File: config.mk
export PLATFORM = ihp-sg13g2
export DESIGN_NAME = arf_seq_ctrl
export DESIGN_NICKNAME = d
export VERILOG_FILES = /design/src/rtl/arf_seq_ctrl.sv
export SDC_FILE = /design/constraint.sdc
export NUM_CORES = 1
export LEC_CHECK = 0
export ABC_AREA = 1
export BUFFER_PORTS_ARGS = -buffer_cell sg13g2_buf_2
export CORE_MARGIN = 24
export CORE_UTILIZATION = 48
export DETAILED_ROUTE_END_ITERATION = 10
export GPL_ROUTABILITY_DRIVEN = 0
export PLACE_DENSITY = 0.82
export RECOVER_POWER = 50
export SETUP_SLACK_MARGIN = 0.1
export SLEW_MARGIN = 20
export SYNTH_ARGS = -nofsm -noshare
export SYNTH_HDL_FRONTEND = slang
export SYNTH_SLANG_ARGS = --single-unit
File: constraint.sdc
create_clock -name clk -period 0.9 [get_ports clk]
set_input_delay 0.045 -clock clk [delete_from_list [all_inputs] [get_ports clk]]
set_output_delay 0.045 -clock clk [all_outputs]
set_load 0.1 [all_outputs]
File: src/rtl/arf_seq_ctrl.sv
// Command sequencer for the 8-bit address register file (PC, AR, SP).
// Turns single-cycle commands into cycle-accurate ARF control and memory strobes.
module arf_seq_ctrl #(
    parameter int STACK_DEPTH = 16,
    parameter int DEPTH_W     = 5
) (
    input  logic       clk,
    input  logic       reset,
    input  logic       cmd_valid,
    input  logic [2:0] cmd_op,
    input  logic [7:0] cmd_data,
    output logic       cmd_ready,
    output logic       done,
    output logic       err,
    output logic [7:0] arf_i,
    output logic [1:0] arf_funsel,
    output logic [2:0] arf_rsel,
    output logic [1:0] arf_outasel,
    output logic [1:0] arf_outbsel,
    output logic       mem_re,
    output logic       mem_we
);

    typedef enum logic [1:0] {
        ST_IDLE = 2'd0,
        ST_DEC  = 2'd1,
        ST_SEL  = 2'd2,
        ST_ACC  = 2'd3
    } state_t;

    localparam logic [2:0] OP_FETCH  = 3'd0;
    localparam logic [2:0] OP_PUSH   = 3'd1;
    localparam logic [2:0] OP_POP    = 3'd2;
    localparam logic [2:0] OP_LDPC   = 3'd3;
    localparam logic [2:0] OP_LDSP   = 3'd4;
    localparam logic [2:0] OP_LDAR   = 3'd5;
    localparam logic [2:0] OP_CLRALL = 3'd6;
    localparam logic [2:0] OP_NOP    = 3'd7;

    localparam logic [1:0] FS_CLR = 2'b00;
    localparam logic [1:0] FS_LD  = 2'b01;
    localparam logic [1:0] FS_INC = 2'b10;
    localparam logic [1:0] FS_DEC = 2'b11;

    localparam logic [1:0] OA_SP = 2'b01;
    localparam logic [1:0] OA_PC = 2'b11;

    localparam logic [DEPTH_W-1:0] DEPTH_MAX  = DEPTH_W'(STACK_DEPTH);
    localparam logic [DEPTH_W-1:0] DEPTH_ZERO = {DEPTH_W{1'b0}};
    localparam logic [DEPTH_W-1:0] DEPTH_ONE  = DEPTH_W'(1);

    state_t             state_q, state_d;
    logic [2:0]         op_q, op_d;
    logic [DEPTH_W-1:0] depth_q, depth_d;
    logic               ready_q, ready_d;
    logic               done_q, done_d;
    logic               err_q, err_d;
    logic [7:0]         i_q, i_d;
    logic [1:0]         funsel_q, funsel_d;
    logic [2:0]         rsel_q, rsel_d;
    logic [1:0]         outasel_q, outasel_d;
    logic               re_q, re_d;
    logic               we_q, we_d;

    // Next-state and next-output decode; every output describes the cycle after the edge.
    always_comb begin
        state_d   = state_q;
        op_d      = op_q;
        depth_d   = depth_q;
        ready_d   = 1'b0;
        done_d    = 1'b0;
        err_d     = 1'b0;
        i_d       = 8'h00;
        funsel_d  = FS_CLR;
        rsel_d    = 3'b000;
        outasel_d = OA_PC;
        re_d      = 1'b0;
        we_d      = 1'b0;
        case (state_q)
            ST_IDLE: begin
                if (cmd_valid && ready_q) begin
                    op_d = cmd_op;
                    case (cmd_op)
                        OP_FETCH: begin
                            state_d = ST_SEL;
                        end
                        OP_PUSH: begin
                            if (depth_q == DEPTH_MAX) begin
                                state_d = ST_ACC;
                                done_d  = 1'b1;
                                err_d   = 1'b1;
                            end else begin
                                state_d  = ST_DEC;
                                funsel_d = FS_DEC;
                                rsel_d   = 3'b001;
                            end
                        end
                        OP_POP: begin
                            if (depth_q == DEPTH_ZERO) begin
                                state_d = ST_ACC;
                                done_d  = 1'b1;
                                err_d   = 1'b1;
                            end else begin
                                state_d   = ST_SEL;
                                outasel_d = OA_SP;
                            end
                        end
                        OP_LDPC: begin
                            state_d  = ST_ACC;
                            funsel_d = FS_LD;
                            rsel_d   = 3'b001;
                            i_d      = cmd_data;
                            done_d   = 1'b1;
                        end
                        OP_LDAR: begin
                            state_d  = ST_ACC;
                            funsel_d = FS_LD;
                            rsel_d   = 3'b010;
                            i_d      = cmd_data;
                            done_d   = 1'b1;
                        end
                        OP_LDSP: begin
                            state_d  = ST_ACC;
                            funsel_d = FS_LD;
                            rsel_d   = 3'b100;
                            i_d      = cmd_data;
                            depth_d  = DEPTH_ZERO;
                            done_d   = 1'b1;
                        end
                        OP_CLRALL: begin
                            state_d = ST_ACC;
                            rsel_d  = 3'b111;
                            depth_d = DEPTH_ZERO;
                            done_d  = 1'b1;
                        end
                        default: begin
                            state_d = ST_ACC;
                            done_d  = 1'b1;
                        end
                    endcase
                end else begin
                    ready_d = 1'b1;
                end
            end
            ST_DEC: begin
                // SP has been decremented; select it so OutA carries the new value next cycle.
                state_d   = ST_SEL;
                outasel_d = OA_SP;
            end
            ST_SEL: begin
                state_d = ST_ACC;
                done_d  = 1'b1;
                if (op_q == OP_PUSH) begin
                    outasel_d = OA_SP;
                    we_d      = 1'b1;
                    depth_d   = depth_q + DEPTH_ONE;
                end else if (op_q == OP_POP) begin
                    outasel_d = OA_SP;
                    re_d      = 1'b1;
                    funsel_d  = FS_INC;
                    rsel_d    = 3'b001;
                    depth_d   = depth_q - DEPTH_ONE;
                end else begin
                    re_d     = 1'b1;
                    funsel_d = FS_INC;
                    rsel_d   = 3'b100;
                end
            end
            ST_ACC: begin
                state_d = ST_IDLE;
                ready_d = 1'b1;
            end
            default: begin
                state_d = ST_IDLE;
                ready_d = 1'b1;
            end
        endcase
    end

    // State, depth and registered outputs; reset restores IDLE defaults without touching the ARF.
    always_ff @(posedge clk) begin
        if (reset) begin
            state_q   <= ST_IDLE;
            op_q      <= OP_NOP;
            depth_q   <= DEPTH_ZERO;
            ready_q   <= 1'b1;
            done_q    <= 1'b0;
            err_q     <= 1'b0;
            i_q       <= 8'h00;
            funsel_q  <= FS_CLR;
            rsel_q    <= 3'b000;
            outasel_q <= OA_PC;
            re_q      <= 1'b0;
            we_q      <= 1'b0;
        end else begin
            state_q   <= state_d;
            op_q      <= op_d;
            depth_q   <= depth_d;
            ready_q   <= ready_d;
            done_q    <= done_d;
            err_q     <= err_d;
            i_q       <= i_d;
            funsel_q  <= funsel_d;
            rsel_q    <= rsel_d;
            outasel_q <= outasel_d;
            re_q      <= re_d;
            we_q      <= we_d;
        end
    end

    assign cmd_ready   = ready_q;
    assign done        = done_q;
    assign err         = err_q;
    assign arf_i       = i_q;
    assign arf_funsel  = funsel_q;
    assign arf_rsel    = rsel_q;
    assign arf_outasel = outasel_q;
    assign arf_outbsel = 2'b00;
    assign mem_re      = re_q;
    assign mem_we      = we_q;

endmodule

* Yosys cells after proc, flatten, opt, wreduce, memory -nomap -nowiden
Index checks and enable logic that the tools add are counted.
** Storage, ports and cells
- Bits in read-only memories :: 0
- Output and inout bits :: 22
- Word-level logic and storage cells :: 82
- Register bits after elaboration :: 30
- Bits in writable memories :: 0
- Bits in latches :: 0
- Memories :: 0
- Input port bits :: 14
** Operators by class
- Multipliers :: 0
- Shifts and indexed selects :: 0
- Multiplexer cells :: 37
- Bitwise operators :: 4
- Eq/ne operators :: 15
- $lt $le $gt $ge :: 0
- Reduce and logical (&&, ||, !) cells :: 12
- Divide/modulo/power cells :: 0
- $add $sub $neg :: 2
** Operators by type and width (count)
- 2-bit 2-to-1 mux :: 10
- 5-bit 2-to-1 mux :: 4
- 3-bit one-hot mux with 5 select lines :: 1
- 2-bit one-hot mux with 3 select lines :: 2
- 5-bit one-hot mux with 2 select lines :: 1
- 3-bit by 2-bit == test with 1-bit output, second input constant :: 3
- 3-bit == test, second input constant :: 3
- 3-bit 2-to-1 mux :: 3
- 1-bit 2-to-1 mux :: 8
- 2-bit one-hot mux with 2 select lines :: 2
- 2-bit one-hot mux with 4 select lines :: 1
- 3-bit by 1-bit == test with 1-bit output, second input constant :: 2
- 1-bit one-hot mux with 2 select lines :: 3
- 3-bit one-hot mux with 2 select lines :: 1
- 3-bit OR reduction :: 2
- 5-bit by 1-bit adder with 5-bit output, second input constant :: 1
- 5-bit == test, second input constant :: 1
- 5-bit zero test :: 1
- 5-bit by 1-bit subtractor with 5-bit output, second input constant :: 1
- 2-bit == test, second input constant :: 2
- 2-bit inequality test, second input constant :: 2
- 1-bit NOT :: 4
- 4-bit AND reduction :: 1
- 2-bit OR reduction :: 2
- 9 further kinds :: 9

* Depth between registers and ports, before layout
Gate-level depths: netlist (run 1).
- Depth in word-level cells :: 5
- Gate-level depth with buffers :: 12

* Least setup slack after synthesis (run 1)
No wires, ideal clock.
- Path type :: flip-flop to flip-flop
- Start :: reg ready_q (netlist: cmd_ready)
- End :: reg i_q[0] (netlist: arf_i[0])
- Data required time :: 0.776 ns
- Setup slack :: -0.406 ns
- Stages on the path, launching flop included :: 8
- Path buffers :: 0
- Setup time :: 0.124 ns
- Period minus slack after synthesis :: 1.306 ns
- Arrival :: 1.182 ns
- Cells stage by stage :: dfrbpq_1 nand2_1 nor2_2 inv_2 nor2_2 o21ai_1 nand2b_2 nor2b_1
** Between the ends
- Longest elaborated chain between the ends :: 3
** RTL lines
- start, declared :: RTL line 55 : logic ready_q, ready_d;
- start signal, assigned :: RTL line 199 : ready_q <= ready_d;
- 1-bit logical AND :: RTL line 81 : if (cmd_valid && ready_q) begin
- 1-bit NOT (no source line)
- 4-bit OR reduction (no source line)
- end signal, assigned :: RTL line 202 : i_q <= i_d;
- end, declared :: RTL line 58 : logic [7:0] i_q, i_d;
Every way passes these cells.
A chain may end at the register's enable or synchronous reset.

* Worst setup path after layout (run 1)
- Start :: reg state_q[1]
- End :: reg i_q[2] (netlist: arf_i[2])
** Between the ends
- Longest elaborated chain between the ends :: 3
** RTL lines
- start, declared :: RTL line 52 : state_t state_q, state_d;
- start signal, assigned :: RTL line 196 : state_q <= state_d;
- 2-bit zero test :: RTL line 79 : case (state_q)
- 1-bit NOT (no source line)
- 4-bit OR reduction (no source line)
Every way passes these cells.

==> impl_metrics.env, run 1 <==
export IMPL_status="complete, but fails checks"
export IMPL_violations="setup timing"
export IMPL_rows=18
export IMPL_grtUsageTotal_pct=6.137
export IMPL_r2r_slack_ns=-0.22
export IMPL_drv_fanout=0
export IMPL_area_delta_synth_final_pct=59.02
export IMPL_io_pins=36
export IMPL_die_area_um2=14600
export IMPL_setup_viol=25
export IMPL_drv_slew=0
export IMPL_drt_iter0_markers=107
export IMPL_yosys_warnings=1
export IMPL_dp_slack_ns=-0.09787
export IMPL_dp_cells=267
export IMPL_synth_area_leaders="dfrbpq_1 (56%), nand2_1 (6.8%), nor2_1 (5.7%)"
export IMPL_yosysMostFrequentCell="dfrbpq_1"
export IMPL_yosys_top_cells_count="dfrbpq_1 (29), nand2_1 (24), inv_1 (21), nor2_1 (20), a21oi_1 (15)"
export IMPL_fin_crit_ns=1.125
export IMPL_synth_area_um2=2546
export IMPL_stdcell_count=311
export IMPL_tapCellCount=0
export IMPL_total_leakage_power_uw=0.08855
export IMPL_path_delay_family="simple AND/OR/NAND/NOR gates"
export IMPL_dp_hpwl_um=4183
export IMPL_cts_root_buf="buf_4"
export IMPL_drt_pass1_iter_count=4
export IMPL_ant_nets=0
export IMPL_worst_endpoint_arrival_ns=1.21
export IMPL_antenna_found_initial=0
export IMPL_crit_top_cell="nor2_2"
export IMPL_synth_distinct_cells=23
export IMPL_die_w_um=120.8
export IMPL_nets=324
export IMPL_p_clk_share_pct=20.2
export IMPL_worst_slew_pin_slew_ns=0.4442
export IMPL_cts_sinks=29
export IMPL_overflow=0
export IMPL_internal_power_uw=2603
export IMPL_routed_wirelength_um=7634
export IMPL_portBuffers=32
export IMPL_grt_pass1_wl_um=9626
export IMPL_synth_ff_type="dfrbpq_1"
export IMPL_synth_seq_cells=29
export IMPL_hold_viol_final=0
export IMPL_cp_start_kind="register"
export IMPL_p_comb_share_pct=26.8
export IMPL_route_layer_metal2_wl_um=4300
export IMPL_maxCapViolations=0
export IMPL_grt_max_degree=9
export IMPL_syn_inst=166
export IMPL_crit_path_end_kind="register"
export IMPL_drt_drc_violations_left=0
export IMPL_relSlewSlack_pct=82.28
export IMPL_p_per_area_nw_per_um2=896.1
export IMPL_r2r_end="arf_i[2]"
export IMPL_start_util_pct=51.62
export IMPL_path_buf_inv=2
export IMPL_sequentialPowerShare_pct=53.0
export IMPL_reg2reg_from="state_q[1]"
export IMPL_cts_htree_levels=3
export IMPL_syn_avg_cell_area_um2=15.33
export IMPL_clkTransAtPathRegs_ns=0.04
export IMPL_crit_required_ns=0.98
export IMPL_crit_slowest_cell="nand2b_2"
export IMPL_cp_max_fo=8
export IMPL_swShare_pct=28.25
export IMPL_wl_metal4_um=523
export IMPL_worstPathCellList="nor2_2, inv_2, nor2_2, inv_2, nor2_2, o21ai_1, nand2b_2, nor2b_1"
export IMPL_yosysSeqAreaShare_pct=55.81
export IMPL_critPathKind="reg2reg"
export IMPL_die_h_um=120.8
export IMPL_dr_total_vias=1652
export IMPL_min_from="cmd_valid"
export IMPL_numCtsBuffers=9
export IMPL_skew_ns=0.009573
export IMPL_clkLatencyLatePin_ns=0.23
export IMPL_hold_path_end="state_q[0]"
export IMPL_avgViaCountPerCell=5.312
export IMPL_hold_path_class="in2reg"
export IMPL_irDropWorstVdd_uv=9878
export IMPL_diodes=0
export IMPL_rsz0062_at_grt="true"
export IMPL_clk_path_buf_depth=2
export IMPL_fin_ws_ns=-0.2245
export IMPL_finalCritPeriodShare_pct=124.9
export IMPL_tritoncts="built"
export IMPL_synth_top_cell_by_area="dfrbpq_1"
export IMPL_max_freq_mhz=889.2
export IMPL_max_stage_delay_ns=0.22
export IMPL_highest_layer="Metal5"
export IMPL_core_area_um2=4932
export IMPL_wl_per_cell_um=24.55
export IMPL_synth_top_area_share_pct=55.81
export IMPL_power_switching_uw=1025
export IMPL_drive_gt1_share_pct=33.12
export IMPL_nFillCells=182
export IMPL_min_path_cells=3
export IMPL_wl_metal3_um=2803
export IMPL_r2r_cells=8
export IMPL_grt_pass1_vias=1508
==> per-stage QoR <==
step                      utilization [%]  area [µm²]  setup TNS [ns]  total power [µW]  hold slack [ns]
after floorplan                         -        2780          -2.089              2410           0.1056
after global placement              67.99        3353         -0.5411              2616           0.1979
after detailed placement            67.99        3353         -0.8478              2632           0.1998
after CTS                           77.37        3816         -0.7323              3425          0.04362
after global routing                82.08        4048          -4.779              3765          0.05300
final                               82.08        4048          -3.219              3628          0.05302
==> cell usage in the layout (no fill, tap or decap) <==
master / count
nor3_1: 2
dfrbpq_2: 5
nor2_1: 11
nor2b_1: 5
dfrbpq_1: 24
inv_1: 21
nand2_1: 13
buf_2: 32
nand4_1: 1
tiehi: 30
nand3_1: 7
a21oi_2: 10
o21ai_1: 7
a21oi_1: 5
nor2b_2: 3
a221oi_1: 1
dlygate4sd3_1: 10
nor4_2: 2
nor2_2: 14
buf_8: 2
inv_2: 7
nand2b_2: 2
buf_4: 9
nor3_2: 4
a21o_1: 1
tielo: 2
nand2_2: 13
xnor2_1: 4
a22oi_1: 1
buf_1: 63
==> worst max-delay path by stage <==
stage | from | endpoint | slack [ns] | depth (start not counted)
final | state_q[1] | arf_i[2] | -0.22 | 8
after global routing | state_q[1] | depth_q[4] | -0.32 | 12
after CTS | op_q[1] | depth_q[1] | -0.08 | 9
after detailed placement | op_q[1] | depth_q[4] | -0.1 | 11
after global placement | op_q[1] | depth_q[4] | -0.08 | 11
after floorplan | cmd_ready | arf_i[0] | -0.17 | 7
==> flip-flops by register name, summed over array words and instances (netlist names) <==
| register | count |
|---|---|
| mem_re | 1 |
| mem_we | 1 |
| depth_q | 5 |
| arf_funsel | 2 |
| arf_outasel | 1 |
| arf_rsel | 3 |
| arf_i | 8 |
| state_q | 2 |
| cmd_ready | 1 |
| op_q | 3 |
| done | 1 |
| err | 1 |
==> power by group through the flow <==
stage               clock network [µW]  logic (µW)  registers (µW)
CTS                                711         804            1910
global route                       792        1040            1930
floorplan                            0         314            2100
detailed placement                   0         705            1930
global placement                     0         692            1920
finish                             733         973            1920
==> layer usage <==
layer	global-route usage, %	up-vias
Metal3	7.971	81
Metal4	0	2
Metal2	17.79	765
Metal1	-	804
Metal5	0	-
==> worst min-delay path, delay by kind of cell <==
family	cells	cell delay, ns
AO/OA/AOI/OAI	1	0.08
buffers and inverters	1	0.06
AND/OR/NAND/NOR	1	0.06
==> layout make-up <==
class / count / area [µm²] / area share, %
clock inverters: 3 / 16.33 / 0.4034
clock buffers: 9 / 130.6 / 3.227
tie cells: 32 / 232.2 / 5.737
flip-flops and latches: 29 / 1430 / 35.32
inverters: 25 / 148.8 / 3.675
multi-input cells: 106 / 1132 / 27.97
repair buffers: 107 / 958.0 / 23.67
==> cell families after synthesis <==
group / Yosys count / synth area share [%]
xor gates and xnor gates: 4 / 2.281
other: 2 / 0.5702
and+or+nand+nor: 77 / 25.23
AOI/OAI and AO/OA: 25 / 9.336
DFF: 29 / 55.81
buffers and inverters: 29 / 6.771
==> what timing repair did <==
action | in CTS | in global routing
endpoints found under the hold margin | 10 | 0
setup buffers | 8 | 14
pin swaps | 16 | 26
gates resized for setup | 22 | 37
hold buffers | 10 | 0
setup endpoints to repair | 26 | 28
Power figures use the tool's default switching activity.
==> run 2, diff against run 1 <==
--- a/config.mk
+++ b/config.mk
@@ -8,10 +8,10 @@
 export ABC_AREA = 1
 export BUFFER_PORTS_ARGS = -buffer_cell sg13g2_buf_2
 export CORE_MARGIN = 24
-export CORE_UTILIZATION = 48
+export CORE_UTILIZATION = 45
 export DETAILED_ROUTE_END_ITERATION = 10
 export GPL_ROUTABILITY_DRIVEN = 0
-export PLACE_DENSITY = 0.82
+export PLACE_DENSITY = 0.77
 export RECOVER_POWER = 50
 export SETUP_SLACK_MARGIN = 0.1
 export SLEW_MARGIN = 20
==> run 2 against run 1 <==
Against the previous run: the flow still finishes with violations (setup timing); non-clock buffer count down 5; sequential cell count unchanged; routed wire length decreased by 13%; critical path depth did not move; global-route usage shrank 0.070 points; clock power rose by 4.9%.
==> impl_metrics.env, run 2 (synthesis gave the netlist of run 1 again) <==
export IMPL_status="complete, but fails checks"
export IMPL_dp_slack_ns=-0.1262
export IMPL_finalCritPeriodShare_pct=118.2
export IMPL_dp_hpwl_um=4222
export IMPL_cp_max_fo=8
export IMPL_grtUsageTotal_pct=6.067
export IMPL_critPathKind="reg2reg"
export IMPL_p_comb_share_pct=25.3
export IMPL_violations="setup timing"
export IMPL_power_switching_uw=963.5
export IMPL_io_pins=36
export IMPL_grt_pass1_wl_um=10060
export IMPL_rsz0062_at_grt="true"
export IMPL_crit_path_end_kind="register"
export IMPL_p_per_area_nw_per_um2=903.7
export IMPL_largest_reg_flops=8
export IMPL_irDropWorstVdd_uv=12710
export IMPL_grt_pass1_vias=1490
export IMPL_skew_ns=0.009411
export IMPL_swShare_pct=26.78
export IMPL_fin_crit_ns=1.064
export IMPL_rows=19
export IMPL_die_h_um=123.2
export IMPL_final_common_cell="buf_1"
export IMPL_avgViaCountPerCell=5.055
export IMPL_route_layer_metal2_wl_um=3967
export IMPL_cts_root_buf="buf_4"
export IMPL_drv_slew=0
export IMPL_cp_start_kind="register"
export IMPL_die_w_um=123.2
export IMPL_clk_path_buf_depth=2
export IMPL_drv_fanout=0
export IMPL_max_freq_mhz=939.9
export IMPL_antenna_found_initial=0
export IMPL_total_leakage_power_uw=0.1147
export IMPL_ant_nets=0
export IMPL_drt_drc_violations_left=0
export IMPL_clkTransAtPathRegs_ns=0.04
export IMPL_relSlewSlack_pct=82.69
export IMPL_hold_path_class="in2reg"
export IMPL_grt_max_degree=9
export IMPL_diodes=0
export IMPL_wl_metal3_um=2257
export IMPL_portBuffers=32
export IMPL_tritoncts="built"
export IMPL_sequentialPowerShare_pct=53.3
export IMPL_start_util_pct=47.33
export IMPL_maxCapViolations=0
export IMPL_p_clk_share_pct=21.4
export IMPL_hold_viol_final=0
export IMPL_worst_endpoint_arrival_ns=1.14
export IMPL_drt_iter0_markers=141
export IMPL_area_delta_synth_final_pct=56.38
export IMPL_overflow=0
export IMPL_drive_gt1_share_pct=30.32
export IMPL_internal_power_uw=2634
export IMPL_nets=319
export IMPL_wl_metal4_um=420
export IMPL_wl_per_cell_um=21.49
export IMPL_die_area_um2=15180
export IMPL_nFillCells=241
export IMPL_routed_wirelength_um=6663
export IMPL_setup_viol=23
export IMPL_clkLatencyLatePin_ns=0.22
export IMPL_cts_sinks=29
export IMPL_drt_pass1_iter_count=4
export IMPL_dr_total_vias=1567
export IMPL_final_cell_mix="buf_1 (63), buf_2 (32), tiehi (30)"
export IMPL_cts_htree_levels=3
export IMPL_tapCellCount=0
export IMPL_highest_layer="Metal5"
export IMPL_core_area_um2=5378
export IMPL_post_route_util_pct=74.02
export IMPL_numCtsBuffers=9
export IMPL_crit_required_ns=0.98
export IMPL_fin_ws_ns=-0.1640
export IMPL_worst_slew_pin_slew_ns=0.4340
run 2: cell types whose count changed in the layout (fill, tap and decap cells not counted), sizes merged:
cell	delta
buf	-1
run 2: through the flow:
stage	total power [µW]	cell area (µm²)	TNS (ns)	hold WS, ns	instances
2_1_floorplan	2410	2780	-2.089	0.1056	196
3_3_place_gp	2636	3362	-0.5851	0.1980	268
3_5_place_dp	2649	3362	-1.167	0.1995	268
4_1_cts	3500	3796	-1.308	0.002658	299
5_1_grt	3767	3981	-3.921	0.08856	310
6_report	3597	3981	-2.181	0.1039	310
run 2: cell type report:
class | instances | area [µm²] | share of cell area (%)
clock inverters | 3 | 16.33 | 0.4102
flip-flops and latches | 29 | 1435 | 36.05
multi-input cells | 106 | 1074 | 26.98
clock buffers | 13 | 159.7 | 4.011
repair buffers | 102 | 905.4 | 22.74
tie cells | 32 | 232.2 | 5.834
inverters | 25 | 157.9 | 3.965
run 2: power groups by stage:
stage / clock [µW] / combinational (µW) / sequential [µW]
detailed placement: 0 / 721 / 1930
finish: 769 / 910 / 1920
floorplan: 0 / 314 / 2100
CTS: 788 / 800 / 1910
global route: 858 / 985 / 1920
global placement: 0 / 711 / 1920
run 2: what timing repair did:
action	in CTS	in global routing
resized for setup	17	32
hold buffers	8	2
setup endpoints to repair	26	28
pin swaps	8	14
setup buffers	7	9
hold endpoints to repair	8	2
run 2: worst paths after layout:
| check | from | endpoint | slack (ns) | depth (start not counted) |
|---|---|---|---|---|
| max reg2reg | state_q[1] | arf_i[1] | -0.16 | 8 |
| min | cmd_op[2] | err | 0.10 | 3 |
| min reg2reg | depth_q[4] | depth_q[4] | 0.32 | 2 |
| max | state_q[1] | arf_i[1] | -0.16 | 8 |
run 2: layer usage:
layer   vias up  track usage (%)
Metal3       63            7.094
Metal5        -                0
Metal4        2                0
Metal1      799                -
Metal2      703            18.62
run 2: critical path, cell delays in order (launching register included):
cell and delay (ns):
dfrbpq_2 0.20, nor2_2 0.09, inv_2 0.05, nor2_2 0.08, inv_2 0.05, nor2_2 0.06
o21ai_1 0.09, nand2b_2 0.22, nor2b_2 0.10
==> run 3, diff against run 2 <==
--- a/config.mk
+++ b/config.mk
@@ -11,7 +11,7 @@
 export CORE_UTILIZATION = 45
 export DETAILED_ROUTE_END_ITERATION = 10
 export GPL_ROUTABILITY_DRIVEN = 0
-export PLACE_DENSITY = 0.77
+export PLACE_DENSITY = 0.75
 export RECOVER_POWER = 50
 export SETUP_SLACK_MARGIN = 0.1
 export SLEW_MARGIN = 20
==> constraint.sdc (replaced) <==
create_clock -name clk -period 1.15 [get_ports clk]
set_input_delay 0.0575 -clock clk [delete_from_list [all_inputs] [get_ports clk]]
set_output_delay 0.0575 -clock clk [all_outputs]
set_load 0.1 [all_outputs]
==> run 3 against run 2 <==
Against the previous run: the run now ends clean; total power shrank 28%; clock-buffer cell count is 4 lower; sequential share of layout area grew 5.5 points; hold slack worse by 0.077 ns; utilization is 10 points lower; cell area down 14%; maximum frequency grew 5.0%; largest power group unchanged.
==> impl_metrics.env, run 3 (synthesis gave the netlist of run 1 again) <==
export IMPL_min_from="cmd_op[2]"
export IMPL_relSlewSlack_pct=82.53
export IMPL_cts_root_buf="buf_4"
export IMPL_drv_fanout=0
export IMPL_power_switching_uw=660.3
export IMPL_cts_htree_levels=3
export IMPL_hold_path_class="in2reg"
export IMPL_rsz0062_at_grt="true"
export IMPL_max_stage_delay_ns=0.21
export IMPL_r2r_cells=8
export IMPL_hold_path_end="err"
export IMPL_area_delta_synth_final_pct=34.85
export IMPL_overflow=0
export IMPL_clkTransAtPathRegs_ns=0.04
export IMPL_tapCellCount=0
export IMPL_grtUsageTotal_pct=4.713
export IMPL_fin_crit_ns=1.013
export IMPL_wl_metal3_um=2093
export IMPL_cts_sinks=29
export IMPL_die_w_um=123.2
export IMPL_largest_reg_flops=8
export IMPL_fin_tns_setup_ns=0
export IMPL_postPlaceCellArea_um2=3052
export IMPL_final_seq_area_um2=1428
export IMPL_io_pins=36
export IMPL_r2r_slack_ns=0.14
export IMPL_wl_per_cell_um=20.23
export IMPL_start_util_pct=47.33
export IMPL_clkLatencyLatePin_ns=0.22
export IMPL_final_common_cell="buf_1"
export IMPL_rows=19
export IMPL_setup_viol=0
export IMPL_worst_slew_pin_slew_ns=0.4380
export IMPL_p_per_area_nw_per_um2=751.5
export IMPL_max_freq_mhz=987.0
export IMPL_dp_slack_ns=0.1047
export IMPL_drive_gt1_share_pct=18.60
export IMPL_reg2reg_from="state_q[0]"
export IMPL_drt_pass1_iter_count=4
export IMPL_die_area_um2=15180
export IMPL_worstPathCellList="nor2_2, inv_2, nor2_2, inv_2, nor2_2, o21ai_1, nand2b_2, nor2b_1"
export IMPL_internal_power_uw=1919
export IMPL_total_leakage_power_uw=0.1387
export IMPL_wl_metal4_um=113
export IMPL_core_area_um2=5378
export IMPL_crit_slowest_cell="dfrbpq_2"
export IMPL_maxCapViolations=0
export IMPL_ant_nets=0
export IMPL_tritoncts="built"
export IMPL_route_layer_metal2_wl_um=3012
export IMPL_crit_path_end_kind="register"
export IMPL_avgViaCountPerCell=4.919
export IMPL_worst_endpoint_arrival_ns=1.10
export IMPL_antenna_found_initial=0
export IMPL_cp_max_fo=8
export IMPL_p_comb_share_pct=20.7
export IMPL_multiInputGateArea_um2=990.7
export IMPL_dp_hpwl_um=3744
export IMPL_hold_viol_final=0
export IMPL_sequentialPowerShare_pct=58.3
export IMPL_grt_pass1_wl_um=7754
export IMPL_min_path_cells=2
export IMPL_grt_pass1_vias=1252
export IMPL_drt_drc_violations_left=0
export IMPL_critPathKind="reg2reg"
export IMPL_r2r_end="arf_i[6]"
export IMPL_crit_top_cell="nor2_2"
export IMPL_crit_required_ns=1.24
export IMPL_routed_wirelength_um=5219
export IMPL_clk_path_buf_depth=2
export IMPL_diodes=0
export IMPL_grt_max_degree=9
export IMPL_drv_slew=0
export IMPL_finalCritPeriodShare_pct=88.11
export IMPL_p_clk_share_pct=21.0
export IMPL_p_total_uw=2580
export IMPL_portBuffers=32
export IMPL_dr_total_vias=1269
export IMPL_dp_cells=227
export IMPL_status="completed"
export IMPL_final_area_um2=3433
export IMPL_die_h_um=123.2
export IMPL_cp_start_kind="register"
export IMPL_stdcell_count=258
export IMPL_fin_ws_ns=0.1368
export IMPL_final_cell_mix="buf_1 (33), tiehi (30), dfrbpq_1 (25)"
export IMPL_irDropWorstVdd_uv=7956
export IMPL_nFillCells=291
export IMPL_swShare_pct=25.59
export IMPL_numCtsBuffers=9
export IMPL_drt_iter0_markers=53
export IMPL_nets=271
export IMPL_skew_ns=0.007410
-- run 3: area by class of cell --
class                      instances  area share [%]
clock buffer                       9           3.806
inverter                          25           4.281
multi-input combinational        106           28.86
tie                               32           6.765
clock inverter                     3          0.4757
sequential                        29           41.60
timing repair buffer              54           14.22
-- run 3: power groups by stage --
stage	Combinational [µW]	Clock, µW	Sequential (µW)
3_3_place_gp	479	0	1510
3_5_place_dp	481	0	1510
5_1_grt	583	596	1510
2_1_floorplan	244	0	1640
4_1_cts	502	554	1500
6_report	533	542	1510
-- run 3: worst max path at each step --
stage                     from          to
floorplan            cmd_ready    arf_i[0]
global placement    state_q[1]  depth_q[4]
detailed placement  state_q[1]  depth_q[4]
CTS                 state_q[0]    arf_i[6]
global route           op_q[0]  depth_q[3]
finish              state_q[0]    arf_i[6]
-- run 3: worst max-delay path: cells and delay by family, from the launching register on --
kind,cells,cell delay (ns)
buf+inv,2,0.11
simple gates,5,0.51
compound gates,1,0.06
flops,1,0.21
-- run 3: layer usage --
| layer | GRT usage (%) | share of wire, % |
|---|---|---|
| Metal5 | 0 | 0 |
| Metal4 | 0 | 2.2 |
| Metal3 | 7.071 | 40 |
| Metal2 | 12.42 | 58 |
-- run 3: what timing repair did --
item / in CTS / in global routing
pin swaps: 1 / 12
resized for setup: 0 / 14
hold endpoints to repair: 8 / 0
setup endpoints to repair: 1 / 19
setup buffers: 1 / 10
hold buffers: 8 / 0
-- run 3: metrics by stage --
stage	util (%)	hold WS (ns)
2_1_floorplan	-	0.1181
3_3_place_gp	56.75	0.2104
3_5_place_dp	56.75	0.2117
4_1_cts	62.04	0.01347
5_1_grt	63.83	0.02123
6_report	63.83	0.02686
